==> config.mk <==
export PLATFORM = asap7
export DESIGN_NAME = comp_v_int_serial
export DESIGN_NICKNAME = d
export VERILOG_FILES = /design/src/rtl/comp_v_int_serial.sv
export SDC_FILE = /design/constraint.sdc
export NUM_CORES = 1
export LEC_CHECK = 0
export BUFFER_PORTS_ARGS = -buffer_cell BUFx4_ASAP7_75t_R
export CAP_MARGIN = 15
export CELL_PAD_IN_SITES_DETAIL_PLACEMENT = 0
export CELL_PAD_IN_SITES_GLOBAL_PLACEMENT = 2
export CORE_MARGIN = 1
export CORE_UTILIZATION = 38
export CORNER = TC
export DETAILED_ROUTE_END_ITERATION = 10
export GPL_ROUTABILITY_DRIVEN = 0
export PLACE_DENSITY_LB_ADDON = 0.12
export SYNTH_ARGS = -nofsm -noshare
export SYNTH_HDL_FRONTEND = slang
export SYNTH_SLANG_ARGS = --single-unit
==> constraint.sdc <==
# times in ps, capacitances in fF
create_clock -name clk -period 320 [get_ports clk]
set_input_delay 64 -clock clk [delete_from_list [all_inputs] [get_ports clk]]
set_output_delay 64 -clock clk [all_outputs]
set_load 0.5 [all_outputs]
==> src/rtl/comp_v_int_serial.sv <==
// comp_v_int_serial: slice-serial integer residual stage of the online divider.
// Forms v = w - q in redundant (plus/minus) form, CHUNK bits per cycle, LSB
// slice first. Once the sums are complete, it compares (v_plus - v_minus)
// against +/-THRESH to select the next signed quotient digit.
// Optional build macro COMP_V_INT_OUT_REG_EN adds one output register stage
// after the compare. This raises latency from NSLICE+1 to NSLICE+2 cycles.
module comp_v_int_serial #(
  parameter int UPPER_WIDTH = 6,
  parameter int CHUNK       = 2,
  parameter int THRESH      = 1
) (
  input  logic                   clk,
  input  logic                   asyn_reset,
  input  logic                   start,
  input  logic [UPPER_WIDTH-1:0] w_plus_int,
  input  logic [UPPER_WIDTH-1:0] w_minus_int,
  input  logic [UPPER_WIDTH-1:0] q_plus_int,
  input  logic [UPPER_WIDTH-1:0] q_minus_int,
  input  logic                   cin_one,
  input  logic                   cin_two,
  output logic                   busy,
  output logic                   done,
  output logic [UPPER_WIDTH-1:0] v_plus_int,
  output logic [UPPER_WIDTH-1:0] v_minus_int,
  output logic                   cout_one,
  output logic                   cout_two,
  output logic                   digit_plus,
  output logic                   digit_minus,
  output logic                   v_zero
);

  localparam int W      = UPPER_WIDTH;
  localparam int NSLICE = UPPER_WIDTH / CHUNK;
  localparam int CW     = (NSLICE > 1) ? $clog2(NSLICE) : 1;

  localparam logic [CW-1:0]       LAST_SLICE = CW'(NSLICE - 1);
  localparam logic signed [W-1:0] THR_POS    = W'(THRESH);
  localparam logic signed [W-1:0] THR_NEG    = -THR_POS;

  typedef enum logic [1:0] {
    S_IDLE = 2'd0,
    S_ADD  = 2'd1,
    S_CMP  = 2'd2,
    S_OREG = 2'd3
  } state_t;

  state_t state_q, state_d;

  // Captured operands. They shift right one chunk per slice, so the active
  // slice always sits in the low CHUNK bits.
  logic [W-1:0]    wp_q, wm_q, qp_q, qm_q;
  logic            c1_q, c2_q;
  logic [W-1:0]    accp_q, accm_q;
  logic [CW-1:0]   slice_q;

  // Registered results that drive the outputs. They hold until the next done.
  logic [W-1:0]    vp_out_q, vm_out_q;
  logic            co1_out_q, co2_out_q;
  logic            dp_out_q, dm_out_q, vz_out_q;
  logic            done_q;

`ifdef COMP_V_INT_OUT_REG_EN
  logic [W-1:0]    vp_pipe_q, vm_pipe_q;
  logic            co1_pipe_q, co2_pipe_q;
  logic            dp_pipe_q, dm_pipe_q, vz_pipe_q;
`endif

  // Datapath helpers: one slice of each adder, plus the digit compare.
  logic [CHUNK:0]        sum_p, sum_m;
  logic [W+CHUNK-1:0]    accp_ext, accm_ext;
  logic [W-1:0]          accp_next, accm_next;
  logic signed [W-1:0]   diff;
  logic                  cmp_plus, cmp_minus, cmp_zero;

  // Slice adders and the digit compare (pure combinational).
  always_comb begin
    sum_p     = {1'b0, wp_q[CHUNK-1:0]} + {1'b0, qm_q[CHUNK-1:0]} + {{CHUNK{1'b0}}, c1_q};
    sum_m     = {1'b0, wm_q[CHUNK-1:0]} + {1'b0, qp_q[CHUNK-1:0]} + {{CHUNK{1'b0}}, c2_q};
    // New slice enters at the top. After NSLICE shifts, slice 0 lands at the LSBs.
    accp_ext  = {sum_p[CHUNK-1:0], accp_q};
    accm_ext  = {sum_m[CHUNK-1:0], accm_q};
    accp_next = accp_ext[W+CHUNK-1:CHUNK];
    accm_next = accm_ext[W+CHUNK-1:CHUNK];
    diff      = accp_q - accm_q;
    cmp_plus  = (diff >= THR_POS);
    cmp_minus = (diff <  THR_NEG);
    cmp_zero  = (diff == '0);
  end

  // State register.
  always_ff @(posedge clk) begin
    // NOTE: sequential state uses non-blocking (<=) so every register samples pre-edge values.
    if (asyn_reset) state_q <= S_IDLE;
    else            state_q <= state_d;
  end

  // Next-state logic: IDLE -> ADD (NSLICE cycles) -> CMP [-> OREG] -> IDLE.
  always_comb begin
    // NOTE: default first so no path through the case leaves state_d unassigned (no latch).
    state_d = state_q;
    case (state_q)
      S_IDLE: if (start) state_d = S_ADD;
      S_ADD:  if (slice_q == LAST_SLICE) state_d = S_CMP;
`ifdef COMP_V_INT_OUT_REG_EN
      S_CMP:  state_d = S_OREG;
`else
      S_CMP:  state_d = S_IDLE;
`endif
      default: state_d = S_IDLE;
    endcase
  end

  // FSM outputs: busy covers every non-idle state.
  always_comb begin
    busy = (state_q != S_IDLE);
  end

  // Datapath: capture operands, accumulate slices, register the results.
  always_ff @(posedge clk) begin
    if (asyn_reset) begin
      wp_q      <= '0;
      wm_q      <= '0;
      qp_q      <= '0;
      qm_q      <= '0;
      c1_q      <= 1'b0;
      c2_q      <= 1'b0;
      accp_q    <= '0;
      accm_q    <= '0;
      slice_q   <= '0;
      vp_out_q  <= '0;
      vm_out_q  <= '0;
      co1_out_q <= 1'b0;
      co2_out_q <= 1'b0;
      dp_out_q  <= 1'b0;
      dm_out_q  <= 1'b0;
      vz_out_q  <= 1'b0;
      done_q    <= 1'b0;
`ifdef COMP_V_INT_OUT_REG_EN
      vp_pipe_q  <= '0;
      vm_pipe_q  <= '0;
      co1_pipe_q <= 1'b0;
      co2_pipe_q <= 1'b0;
      dp_pipe_q  <= 1'b0;
      dm_pipe_q  <= 1'b0;
      vz_pipe_q  <= 1'b0;
`endif
    end else begin
      done_q <= 1'b0;
      case (state_q)
        S_IDLE: begin
          if (start) begin
            wp_q    <= w_plus_int;
            wm_q    <= w_minus_int;
            qp_q    <= q_plus_int;
            qm_q    <= q_minus_int;
            c1_q    <= cin_one;
            c2_q    <= cin_two;
            accp_q  <= '0;
            accm_q  <= '0;
            slice_q <= '0;
          end
        end
        S_ADD: begin
          accp_q  <= accp_next;
          accm_q  <= accm_next;
          c1_q    <= sum_p[CHUNK];
          c2_q    <= sum_m[CHUNK];
          wp_q    <= wp_q >> CHUNK;
          wm_q    <= wm_q >> CHUNK;
          qp_q    <= qp_q >> CHUNK;
          qm_q    <= qm_q >> CHUNK;
          slice_q <= slice_q + CW'(1);
        end
        S_CMP: begin
`ifdef COMP_V_INT_OUT_REG_EN
          vp_pipe_q  <= accp_q;
          vm_pipe_q  <= accm_q;
          co1_pipe_q <= c1_q;
          co2_pipe_q <= c2_q;
          dp_pipe_q  <= cmp_plus;
          dm_pipe_q  <= cmp_minus;
          vz_pipe_q  <= cmp_zero;
`else
          vp_out_q  <= accp_q;
          vm_out_q  <= accm_q;
          co1_out_q <= c1_q;
          co2_out_q <= c2_q;
          dp_out_q  <= cmp_plus;
          dm_out_q  <= cmp_minus;
          vz_out_q  <= cmp_zero;
          done_q    <= 1'b1;
`endif
        end
        S_OREG: begin
`ifdef COMP_V_INT_OUT_REG_EN
          vp_out_q  <= vp_pipe_q;
          vm_out_q  <= vm_pipe_q;
          co1_out_q <= co1_pipe_q;
          co2_out_q <= co2_pipe_q;
          dp_out_q  <= dp_pipe_q;
          dm_out_q  <= dm_pipe_q;
          vz_out_q  <= vz_pipe_q;
          done_q    <= 1'b1;
`endif
        end
        default: ;
      endcase
    end
  end

  assign done        = done_q;
  assign v_plus_int  = vp_out_q;
  assign v_minus_int = vm_out_q;
  assign cout_one    = co1_out_q;
  assign cout_two    = co2_out_q;
  assign digit_plus  = dp_out_q;
  assign digit_minus = dm_out_q;
  assign v_zero      = vz_out_q;

endmodule
Yosys cells after proc, flatten, opt, wreduce, memory -nomap -nowiden
Cells that the tools add are included.
- magnitude comparators: 2
- bitwise logic cells: 0
- add/subtract/negate cells: 6
- shift operators: 0
- reduce and logical (&&, ||, !) cells: 6
- multipliers: 0
- muxes and demuxes: 21
- equal/unequal tests: 5
- divide/modulo/power cells: 0
- operators with widths (kind ; count):
    $pmux 6 s2 ; 6
    $mux 6 ; 5
    $pmux 2 s2 ; 2
    $add 2x2->3 ; 2
    $add 3x1->3 ; 2
    $ge 6x2->1 const B ; 1
    $logic_not 6->1 ; 1
    $lt 6x1->1 const B ; 1
    $mux 2 ; 3
    $sub 6x6->6 ; 1
    $eq 2x2->1 const B ; 2
    $ne 2x2->1 const B ; 2
    $pmux 1 s2 ; 2
    $reduce_and 2->1 ; 2
    $reduce_bool 2->1 ; 2
    $mux 1 ; 3
    $add 2x1->2 const B ; 1
    $eq 2x1->1 const B ; 1
    $logic_not 2->1 ; 1
- input bits: 29
- memories: 0
- ROM bits: 0
- register bits after elaboration: 60
- latch bits: 0
- logic and storage cells: 58
- bits in writable memories: 0
- output and inout bits: 19

Depth between registers and ports, before layout
Gate-level depths: netlist (run 1).
- word-level depth: 3
- gate-level depth with buffers: 8
- mapped depth without buffers: 8

Worst setup path before layout (run 1)
Ideal clock, no wire load.
- kind: reg2reg
- from: reg accm_q[0]
- to: reg dp_out_q (netlist: digit_plus)
- buffers on the path: 0
- data required time: 313.6 ps
- data arrival time: 284.1 ps
- cell stages (with the launch flop): 9
- period minus slack after synthesis: 290.5 ps
- library setup time: 6.4 ps
- path slack: 29.5 ps
- cell sequence: DFFHQNx1 > INVx1 > NAND2x1 > FAx1 > XNOR2x2 > XNOR2x2 > OR3x1 > OR3x1 > AO32x1
- word-level cells in the longest chain between the ends: 2
- RTL lines (what ; RTL line ; text):
    start: declaration ; 53 ; logic [W-1:0] accp_q, accm_q;
    start signal: assignment ; 165 ; accm_q <= accm_next;
    $sub 6x6->6 ; 84 ; diff = accp_q - accm_q;
    $ge 6x2->1 ; 85 ; cmp_plus = (diff >= THR_POS);
    end signal: assignment ; 188 ; dp_out_q <= cmp_plus;
    end: declaration ; 59 ; logic dp_out_q, dm_out_q, vz_out_q;
Every way passes these cells.
A chain may end at the register's enable or synchronous reset.

Final worst setup path (run 1)
Ends and elaborated chain as after synthesis.

==> results.py, run 1 <==
metrics = {
    "hold_path": {
        "holdPathEnd": "qm_q[1]",
        "hold_depth": 2,
        "min_path_type": "in2reg",
        "hold_start": "asyn_reset",
    },
    "clocking": {
        "postCtsHoldBufs": 0,
        "cts_sinks": 60,
        "cts_tree": "built",
        "clk_path_buf_depth": 2,
        "root_buffer": "BUFx4",
        "clkLatencyLatePin_ps": 61,
        "cts.htree.levels": 3,
        "cts_made_buffers": 9,
        "cts_resized": 0,
        "clk_pin_slew_worst_paths_ps": 22,
        "cts_setup_buffers": 0,
    },
    "timing": {
        "final.setup.tns_ps": 0,
        "worst_hold_slack_ps": 38.6,
        "worst_slack_ps": 13.8,
        "rsz0062_at_grt": "no",
        "clock-skew-final_ps": 3.69,
        "finalHoldViolations": 0,
        "tightestPinTransition_ps": 119,
        "fin_crit_ps": 306,
        "post-route-period-util_pct": 95.7,
        "slew_violations": 0,
        "setup_viol": 0,
        "fmax_ghz": 3.27,
        "slew_headroom_pct": 62.7,
    },
    "logic_synthesis": {
        "yosysWarningCount": 1,
        "synthSimpleGateAreaFrac_pct": 16.2,
        "synth-async-reset-ratio_pct": 0,
        "synth.avg_cell_area_um2": 0.136,
        "ys_seq_elements": 60,
        "syn_inst": 321,
        "synth_ff_type": "DFFHQNx1",
        "synth_xor_area_share_pct": 3.71,
        "synthAdderAreaFrac_pct": 2.94,
        "synth_compound_area_share_pct": 28.4,
        "synth_area_um2": 43.6,
        "ys_seq_area_share_pct": 40.1,
        "ys_types": 31,
        "synth_comb_area_leader": "compound AO/OA/AOI/OAI gates",
        "syn_nets": 355,
    },
    "drt": {
        "wl_um": 868,
        "wire_per_inst_um": 1.93,
        "ant_nets": 0,
        "drc_errors": 0,
        "drtIter0Drc": 139,
        "dr_total_vias": 2975,
        "vias_per_cell": 6.61,
        "first_pass_iters": 3,
    },
    "finish": {
        "n_fill_cell": 598,
        "area_growth_pct": 20.0,
        "fin_nets": 402,
        "final_core_util_pct": 46.7,
        "final_cell_area_um2": 52.4,
        "drive_above_1_share_pct": 41.4,
        "final-instance-count-excl-fill": 450,
        "antenna_cells": 0,
    },
    "job": {
        "drv_cap": 0,
    },
    "floorplanning": {
        "die_w_um": 12.7,
        "die_area_um2": 162,
        "initial_utilization_pct": 39.0,
        "die_height_um": 12.7,
        "core-area_um2": 112,
        "ioPinCount": 48,
        "std_cell_rows": 39,
    },
    "placement": {
        "placed_area_um2": 50.1,
        "place_ws_ps": 17.3,
        "dpl.hpwl_um": 613,
        "portBuffers": 47,
        "placed_cells": 435,
    },
    "worst_setup_path": {
        "crit_type": "reg2reg",
        "endpoint_kind": "flip-flop",
        "crit_family": "simple AND/OR/NAND/NOR gates",
        "path_cells": "INVx1 > NAND2x1 > FAx1 > XNOR2x2 > XNOR2x2 > OR3x1 > OR3x1 > AO32x1",
        "cpMaxStageDelayCell": "DFFHQNx1",
        "rr_worst_depth": 8,
        "crit_required_ps": 379,
        "slowest_delay_ps": 62,
        "r2r-start": "accm_q[0]",
        "path_max_fanout": 4,
        "crit_buf_inv": 1,
        "ff2ff_setup_slack_ps": 14,
        "worstPathArrival_ps": 365,
        "cp-start-kind": "flip-flop",
        "rr_endpoint": "digit_plus",
    },
    "outcome": {
        "status": "finished clean",
    },
    "global_routing": {
        "gr-total-overflow": 0,
        "use_m3_pct": 12.0,
        "grt_pass1_vias": 2936,
        "grt.total_usage_pct": 6.92,
        "grt_pass1_wl_mm": 1.43,
        "gr-max-usage-layer": "M2",
        "grt_util_m2_pct": 17.9,
        "grt_start_max_net_pins": 38,
        "use_m4_pct": 1.71,
    },
    "power_and_ir_drop": {
        "p_total_mw": 0.550,
        "p_leak_nw": 48.2,
        "ir_drop_uv": 4550,
        "powerDensity_nw_per_um2": 10500,
    },
}
[flip-flops by register name (all words and copies together) (netlist names)]
register     cells
accm_q           6
v_plus_int       6
wm_q             6
state_q          2
wp_q             6
slice_q          2
qp_q             6
digit_minus      1
cout_two         1
v_minus_int      6
done             1
digit_plus       1
c2_q             1
v_zero           1
c1_q             1
qm_q             6
accp_q           6
cout_one         1
[cell families (layout without fill, tap and decap cells)]
logic type,count (synthesis),in the layout
AOI/OAI and AO/OA,95,95
xor gates and xnor gates,10,10
adders and majority gates,7,7
buffers and inverters,71,122
DFF,60,60
and+or+nand+nor,78,78
[synth_stat cells (2+ instances only)]
cell,instances,area [um^2]
OA211x2,36,4.20
OR3x1,17,1.49
AND2x2,25,2.19
BUFx2,20,1.46
AO32x1,14,1.63
INVx2,3,0.175
NAND2x1,23,2.01
INVx1,47,2.06
OAI22x1,2,0.292
DFFHQNx1,60,17.5
AOI211x1,16,2.80
AO211x2,3,0.700
AND3x1,7,0.612
MAJx2,2,0.262
AOI21x1,2,0.233
OAI21x1,2,0.233
XNOR2x2,5,0.802
FAx1,5,1.02
AO22x1,8,1.05
OR4x1,2,0.204
AO21x1,9,0.787
XOR2x2,4,0.642
[power by group]
part | total [mW] | switching, mW | internal (mW)
sequential | 0.243 | 0.00820 | 0.235
combinational | 0.0879 | 0.0427 | 0.0451
clock | 0.219 | 0.0837 | 0.135
[per-layer routing]
| layer | up-vias | routed length (um) |
|---|---|---|
| M7 | - | 0 |
| M1 | 1206 | - |
| M3 | 124 | 382 |
| M6 | 0 | 0 |
| M4 | 39 | 47 |
| M2 | 1606 | 405 |
| M5 | 0 | 33 |
[cells in the final DEF (no fill, tap or decap), drive strengths merged, types with 2 or more instances in the layout]
| cell | synthesis | layout |
|---|---|---|
| AND2 | 25 | 25 |
| AND3 | 7 | 7 |
| AO21 | 9 | 9 |
| AO211 | 3 | 3 |
| AO22 | 8 | 8 |
| AO32 | 14 | 14 |
| AOI21 | 2 | 2 |
| AOI211 | 16 | 16 |
| BUF | 20 | 70 |
| DFFHQN | 60 | 60 |
| FA | 5 | 5 |
| INV | 51 | 52 |
| MAJ | 2 | 2 |
| NAND2 | 24 | 24 |
| OA211 | 36 | 36 |
| OAI21 | 2 | 2 |
| OAI22 | 2 | 2 |
| OR3 | 17 | 17 |
| OR4 | 2 | 2 |
| XNOR2 | 6 | 6 |
| XOR2 | 4 | 4 |
[final cells by class]
class | count | area, um^2 | share of cell area, %
clock buffers | 14 | 2.19 | 4.18
well taps | 78 | 2.27 | 4.34
flip-flops and latches | 60 | 17.5 | 33.4
repair buffers | 56 | 5.64 | 10.8
inverters | 51 | 2.32 | 4.43
clock inverters | 1 | 0.0729 | 0.139
multi-input cells | 190 | 22.4 | 42.7
[worst max path at each step]
stage | depth (start not counted) | endpoint | from | slack (ps)
final | 8 | digit_plus | accm_q[0] | 14
after global routing | 8 | digit_plus | accm_q[0] | 4
after CTS | 8 | digit_plus | accm_q[0] | 15
after detailed placement | 8 | digit_plus | accm_q[0] | 17
after global placement | 8 | digit_plus | accm_q[0] | 22
after floorplan | 8 | digit_plus | accm_q[0] | 30
No activity file was read; power rests on OpenSTA's default activity.
==> run 2: changes to the inputs <==
==> constraint.sdc (replaced) <==
# times in ps, capacitances in fF
create_clock -name clk -period 320 [get_ports clk]
set_input_delay 16 -clock clk [delete_from_list [all_inputs] [get_ports clk]]
set_output_delay 16 -clock clk [all_outputs]
set_load 0.5 [all_outputs]
==> results.py, run 2 (synthesized netlist as in run 1, its figures left out) <==
metrics = {
    "outcome": {
        "status": "finished clean",
    },
    "power_and_ir_drop": {
        "p_clk_share_pct": 33.7,
        "powerDensity_nw_per_um2": 9560,
        "p_total_mw": 0.503,
        "sequentialPowerShare_pct": 48.4,
        "power.switching_mw": 0.127,
        "p_int_mw": 0.376,
        "swShare_pct": 25.3,
        "combPwrFrac_pct": 17.9,
        "p_leak_nw": 48.2,
        "ir_drop_uv": 3830,
    },
    "worst_setup_path": {
        "cp-start-kind": "flip-flop",
        "cpMaxStageDelayCell": "DFFHQNx1",
        "slowest_delay_ps": 61,
        "worstPathArrival_ps": 361,
        "path_cells": "INVx1 > NAND2x1 > FAx1 > XNOR2x2 > XNOR2x2 > OR3x1 > OR3x1 > AO32x1",
        "cp-startpoint": "accm_q[0]",
        "endpoint_kind": "flip-flop",
        "path_max_fanout": 4,
        "crit_required_ps": 377,
        "crit_family": "simple AND/OR/NAND/NOR gates",
        "crit_buf_inv": 1,
        "crit_type": "reg2reg",
        "r2r-start": "accm_q[0]",
    },
    "global_routing": {
        "grt_pass1_vias": 2950,
        "gr-total-overflow": 0,
        "grt_pass1_wl_mm": 1.44,
        "grt.total_usage_pct": 6.97,
        "grt_start_max_net_pins": 35,
    },
    "placement": {
        "place_ws_ps": 19.0,
        "portBuffers": 47,
        "dpl.hpwl_um": 607,
        "placed_cells": 436,
    },
    "clocking": {
        "postCtsHoldBufs": 9,
        "cts_resized": 0,
        "cts_setup_buffers": 0,
        "clk_pin_slew_worst_paths_ps": 20,
        "clk_path_buf_depth": 2,
        "cts.htree.levels": 3,
        "cts_made_buffers": 9,
        "cts_tree": "built",
        "cts_sinks": 60,
        "root_buffer": "BUFx4",
        "clkLatencyLatePin_ps": 61,
    },
    "timing": {
        "fmax_ghz": 3.29,
        "fin_crit_ps": 304,
        "post-route-period-util_pct": 95.1,
        "rsz0062_at_grt": "no",
        "final.setup.tns_ps": 0,
        "worst_slack_ps": 15.7,
        "clock-skew-final_ps": 4.07,
        "slew_violations": 0,
        "slew_headroom_pct": 75.0,
        "finalHoldViolations": 0,
        "tightestPinTransition_ps": 80.1,
        "setup_viol": 0,
    },
    "finish": {
        "multi_input_area_um2": 22.4,
        "final_core_util_pct": 47.0,
        "final-instance-count-excl-fill": 460,
        "final_cell_mix": "DFFHQNx1 (60), BUFx4 (56), INVx1 (47), OA211x2 (36), AND2x2 (25)",
        "regArea_um2": 17.5,
        "area_growth_pct": 20.5,
        "fin_nets": 412,
        "final_common_cell": "DFFHQNx1",
        "n_fill_cell": 609,
        "drive_above_1_share_pct": 42.9,
        "antenna_cells": 0,
    },
    "hold_path": {
        "min_path_type": "in2reg",
        "hold_start": "w_plus_int[3]",
    },
    "floorplanning": {
        "die_w_um": 12.7,
        "die_height_um": 12.7,
        "core-area_um2": 112,
        "die_area_um2": 162,
        "std_cell_rows": 39,
        "initial_utilization_pct": 39.0,
        "ioPinCount": 48,
    },
    "drt": {
        "highest_layer": "M5",
        "wl_m4_um": 49,
        "first_pass_iters": 3,
        "wl_m3_um": 379,
        "drc_errors": 0,
        "ant_nets": 0,
        "wl_um": 865,
        "vias_per_cell": 6.63,
        "wire_per_inst_um": 1.88,
        "drtIter0Drc": 92,
        "m2Wirelength_um": 403,
        "dr_total_vias": 3052,
    },
    "job": {
        "drv_cap": 0,
    },
}
-- run 2: final timing paths --
kind / slack [ps] / depth (start not counted) / endpoint
worst max register to register: 16 / 8 / digit_plus
worst min register to register: 57 / 1 / wm_q[3]
worst max-delay path: 16 / 8 / digit_plus
worst min-delay path: 6 / 4 / wp_q[3]
-- run 2: power groups by stage --
stage	Clock [mW]	Sequential [mW]	Combinational (mW)
final	0.170	0.243	0.0901
after global routing	0.182	0.244	0.0955
after floorplan	0	0.251	0.0696
after CTS	0.174	0.243	0.0908
after global placement	0	0.252	0.0888
after detailed placement	0	0.252	0.0887
-- run 2: worst min-delay path: stages --
cell and delay (ps):
BUFx4 22, NAND2x1 11, OA211x2 23, AOI211x1 9
-- run 2: stage by stage --
| step | hold slack [ps] | cell area (um^2) |
|---|---|---|
| 5_1_grt | 2.21 | 52.6 |
| 4_1_cts | 3.11 | 52.6 |
| 2_1_floorplan | 30.6 | 43.6 |
| 3_3_place_gp | 57.1 | 50.2 |
| 3_5_place_dp | 57.0 | 50.2 |
| 6_report | 5.75 | 52.6 |
-- run 2: area by class of cell --
cell class,count,share of cell area [%]
Clock buffer,15,3.24
Inverter,51,4.41
Multi-Input combinational cell,190,42.5
Sequential cell,60,33.3
Tap cell,78,4.32
Timing Repair Buffer,66,12.3
-- run 2: metal layers --
layer  GRT usage [%]  vias to the layer above
M3              12.1                      111
M4              2.71                       39
M2              17.1                     1677
M5              2.67                        0
M7                 0                        -
M6                 0                        0
M1                 -                     1225
==> run 3: changes to the inputs <==
--- a/config.mk
+++ b/config.mk
@@ -5,15 +5,14 @@
 export SDC_FILE = /design/constraint.sdc
 export NUM_CORES = 1
 export LEC_CHECK = 0
-export BUFFER_PORTS_ARGS = -buffer_cell BUFx4_ASAP7_75t_R
 export CAP_MARGIN = 15
 export CELL_PAD_IN_SITES_DETAIL_PLACEMENT = 0
 export CELL_PAD_IN_SITES_GLOBAL_PLACEMENT = 2
 export CORE_MARGIN = 1
-export CORE_UTILIZATION = 38
+export CORE_UTILIZATION = 41
 export CORNER = TC
 export DETAILED_ROUTE_END_ITERATION = 10
-export GPL_ROUTABILITY_DRIVEN = 0
+export DONT_BUFFER_PORTS = 1
 export PLACE_DENSITY_LB_ADDON = 0.12
 export SYNTH_ARGS = -nofsm -noshare
 export SYNTH_HDL_FRONTEND = slang
==> constraint.sdc (replaced) <==
# times in ps, capacitances in fF
create_clock -name clk -period 320 [get_ports clk]
set_input_delay 16 -clock clk [delete_from_list [all_inputs] [get_ports clk]]
set_output_delay 16 -clock clk [all_outputs]
set_load 2 [all_outputs]
==> results.py, run 3 (synthesized netlist as in run 1, its figures left out) <==
metrics = {
    "outcome": {
        "status": "finished clean",
    },
    "finish": {
        "drive_above_1_share_pct": 44.7,
        "fin_nets": 425,
        "antenna_cells": 0,
        "final_common_cell": "BUFx2",
        "area_growth_pct": 18.3,
        "final_cell_mix": "BUFx2 (78), DFFHQNx1 (60), INVx1 (47), OA211x2 (36), AND2x2 (25)",
        "multi_input_area_um2": 22.4,
        "regArea_um2": 17.5,
        "n_fill_cell": 524,
    },
    "worst_setup_path": {
        "path_cells": "INVx1 > NAND2x1 > FAx1 > XNOR2x2 > XNOR2x2 > OR3x1 > OR3x1 > AO32x1",
        "cp-start-kind": "flip-flop",
        "endpoint_kind": "flip-flop",
        "path_max_fanout": 4,
        "worstPathArrival_ps": 366,
        "cpMaxStageDelayCell": "DFFHQNx1",
        "crit_required_ps": 383,
        "slowest_delay_ps": 64,
        "crit_type": "reg2reg",
    },
    "drt": {
        "wl_um": 887,
        "dr_total_vias": 3153,
        "drtIter0Drc": 73,
        "vias_per_cell": 6.74,
        "first_pass_iters": 4,
        "drc_errors": 0,
        "wire_per_inst_um": 1.90,
        "ant_nets": 0,
    },
    "timing": {
        "clock-skew-final_ps": 5.37,
        "fin_crit_ps": 304,
        "worst_slack_ps": 16.5,
        "tightestPinTransition_ps": 140,
        "slew_violations": 0,
        "setup_viol": 0,
        "rsz0062_at_grt": "no",
        "slew_headroom_pct": 56.4,
        "final.setup.tns_ps": 0,
        "post-route-period-util_pct": 94.9,
        "finalHoldViolations": 0,
        "fmax_ghz": 3.29,
    },
    "global_routing": {
        "gr-total-overflow": 0,
        "grt.total_usage_pct": 7.33,
        "grt_pass1_wl_mm": 1.42,
        "grt_start_max_net_pins": 29,
        "grt_pass1_vias": 2950,
    },
    "clocking": {
        "cts_tree": "built",
        "cts_resized": 0,
        "clk_path_buf_depth": 2,
        "cts_sinks": 60,
        "cts.htree.levels": 3,
        "clk_pin_slew_worst_paths_ps": 30,
        "clkLatencyLatePin_ps": 62,
        "cts_made_buffers": 9,
        "root_buffer": "BUFx2",
    },
    "floorplanning": {
        "die_w_um": 12.3,
        "die_height_um": 12.3,
        "die_area_um2": 152,
        "initial_utilization_pct": 42.6,
        "core-area_um2": 102,
        "std_cell_rows": 37,
        "ioPinCount": 48,
    },
    "hold_path": {
        "min_path_type": "in2reg",
    },
    "power_and_ir_drop": {
        "ir_drop_uv": 2710,
        "powerDensity_nw_per_um2": 9080,
        "p_leak_nw": 44.4,
    },
    "placement": {
        "dpl.hpwl_um": 595,
        "portBuffers": 0,
        "gp_congestion": 0.551,
        "place_ws_ps": 18.4,
    },
    "job": {
        "drv_cap": 0,
    },
}
## run 3: area by class of cell
type | count | share of cell area, %
Clock buffer | 13 | 2.18
Clock inverter | 1 | 0.141
Inverter | 51 | 4.49
Multi-Input combinational cell | 190 | 43.3
Sequential cell | 60 | 33.9
Tap cell | 74 | 4.18
Timing Repair Buffer | 79 | 11.8
## run 3: worst max-delay path, delay by kind of cell, from the launching register on
family | cells | cell delay [ps]
buf+inv | 1 | 25
simple gates | 3 | 79
fa+ha+maj | 1 | 34
flops | 1 | 64
xor+xnor | 2 | 71
compound gates | 1 | 30
## run 3: path summary, 6_finish.rpt
| path | start | endpoint | slack (ps) | cells past startpoint |
|---|---|---|---|---|
| worst max-delay path | accm_q[0] | digit_plus | 16 | 8 |
| worst min-delay path | w_plus_int[2] | wp_q[2] | 10 | 5 |
| worst max register to register | accm_q[0] | digit_plus | 16 | 8 |
| worst min register to register | wp_q[2] | wp_q[2] | 57 | 1 |
## run 3: repair_timing
| action | CTS | global route |
|---|---|---|
| endpoints found under the hold margin | 32 | 12 |
| setup buffers | 0 | 0 |
| endpoints found under the setup margin | 0 | 0 |
| hold buffers | 58 | 11 |
## run 3: stage by stage
stage	cell area, um^2	util, %	hold slack (ps)	std cells	total power, mW
after global placement	45.4	44.3	13.4	385	0.329
after floorplan	43.6	-	30.6	321	0.321
final	51.6	50.4	9.69	468	0.469
after global routing	51.6	50.4	3.97	468	0.484
after detailed placement	45.4	44.3	13.8	385	0.329
after CTS	50.8	49.6	0.139	457	0.468
## run 3: per-layer routing
metal / part of all wire [%] / wire, um / track usage, % / up-vias
M3: 44 / 389 / 12.9 / 119
M4: 6.0 / 53 / 2.75 / 35
M6: 0 / 0 / 0 / 0
M5: 4.3 / 38 / 2.87 / 0
M2: 46 / 405 / 17.7 / 1749
M1: - / - / - / 1250
M7: 0 / 0 / 0 / -
## run 3: power breakdown
part           total (mW)  internal [mW]  switching [mW]
Combinational      0.0958         0.0499          0.0459
Sequential          0.242          0.234         0.00828
Clock               0.130         0.0519          0.0784
Total               0.469          0.336           0.133
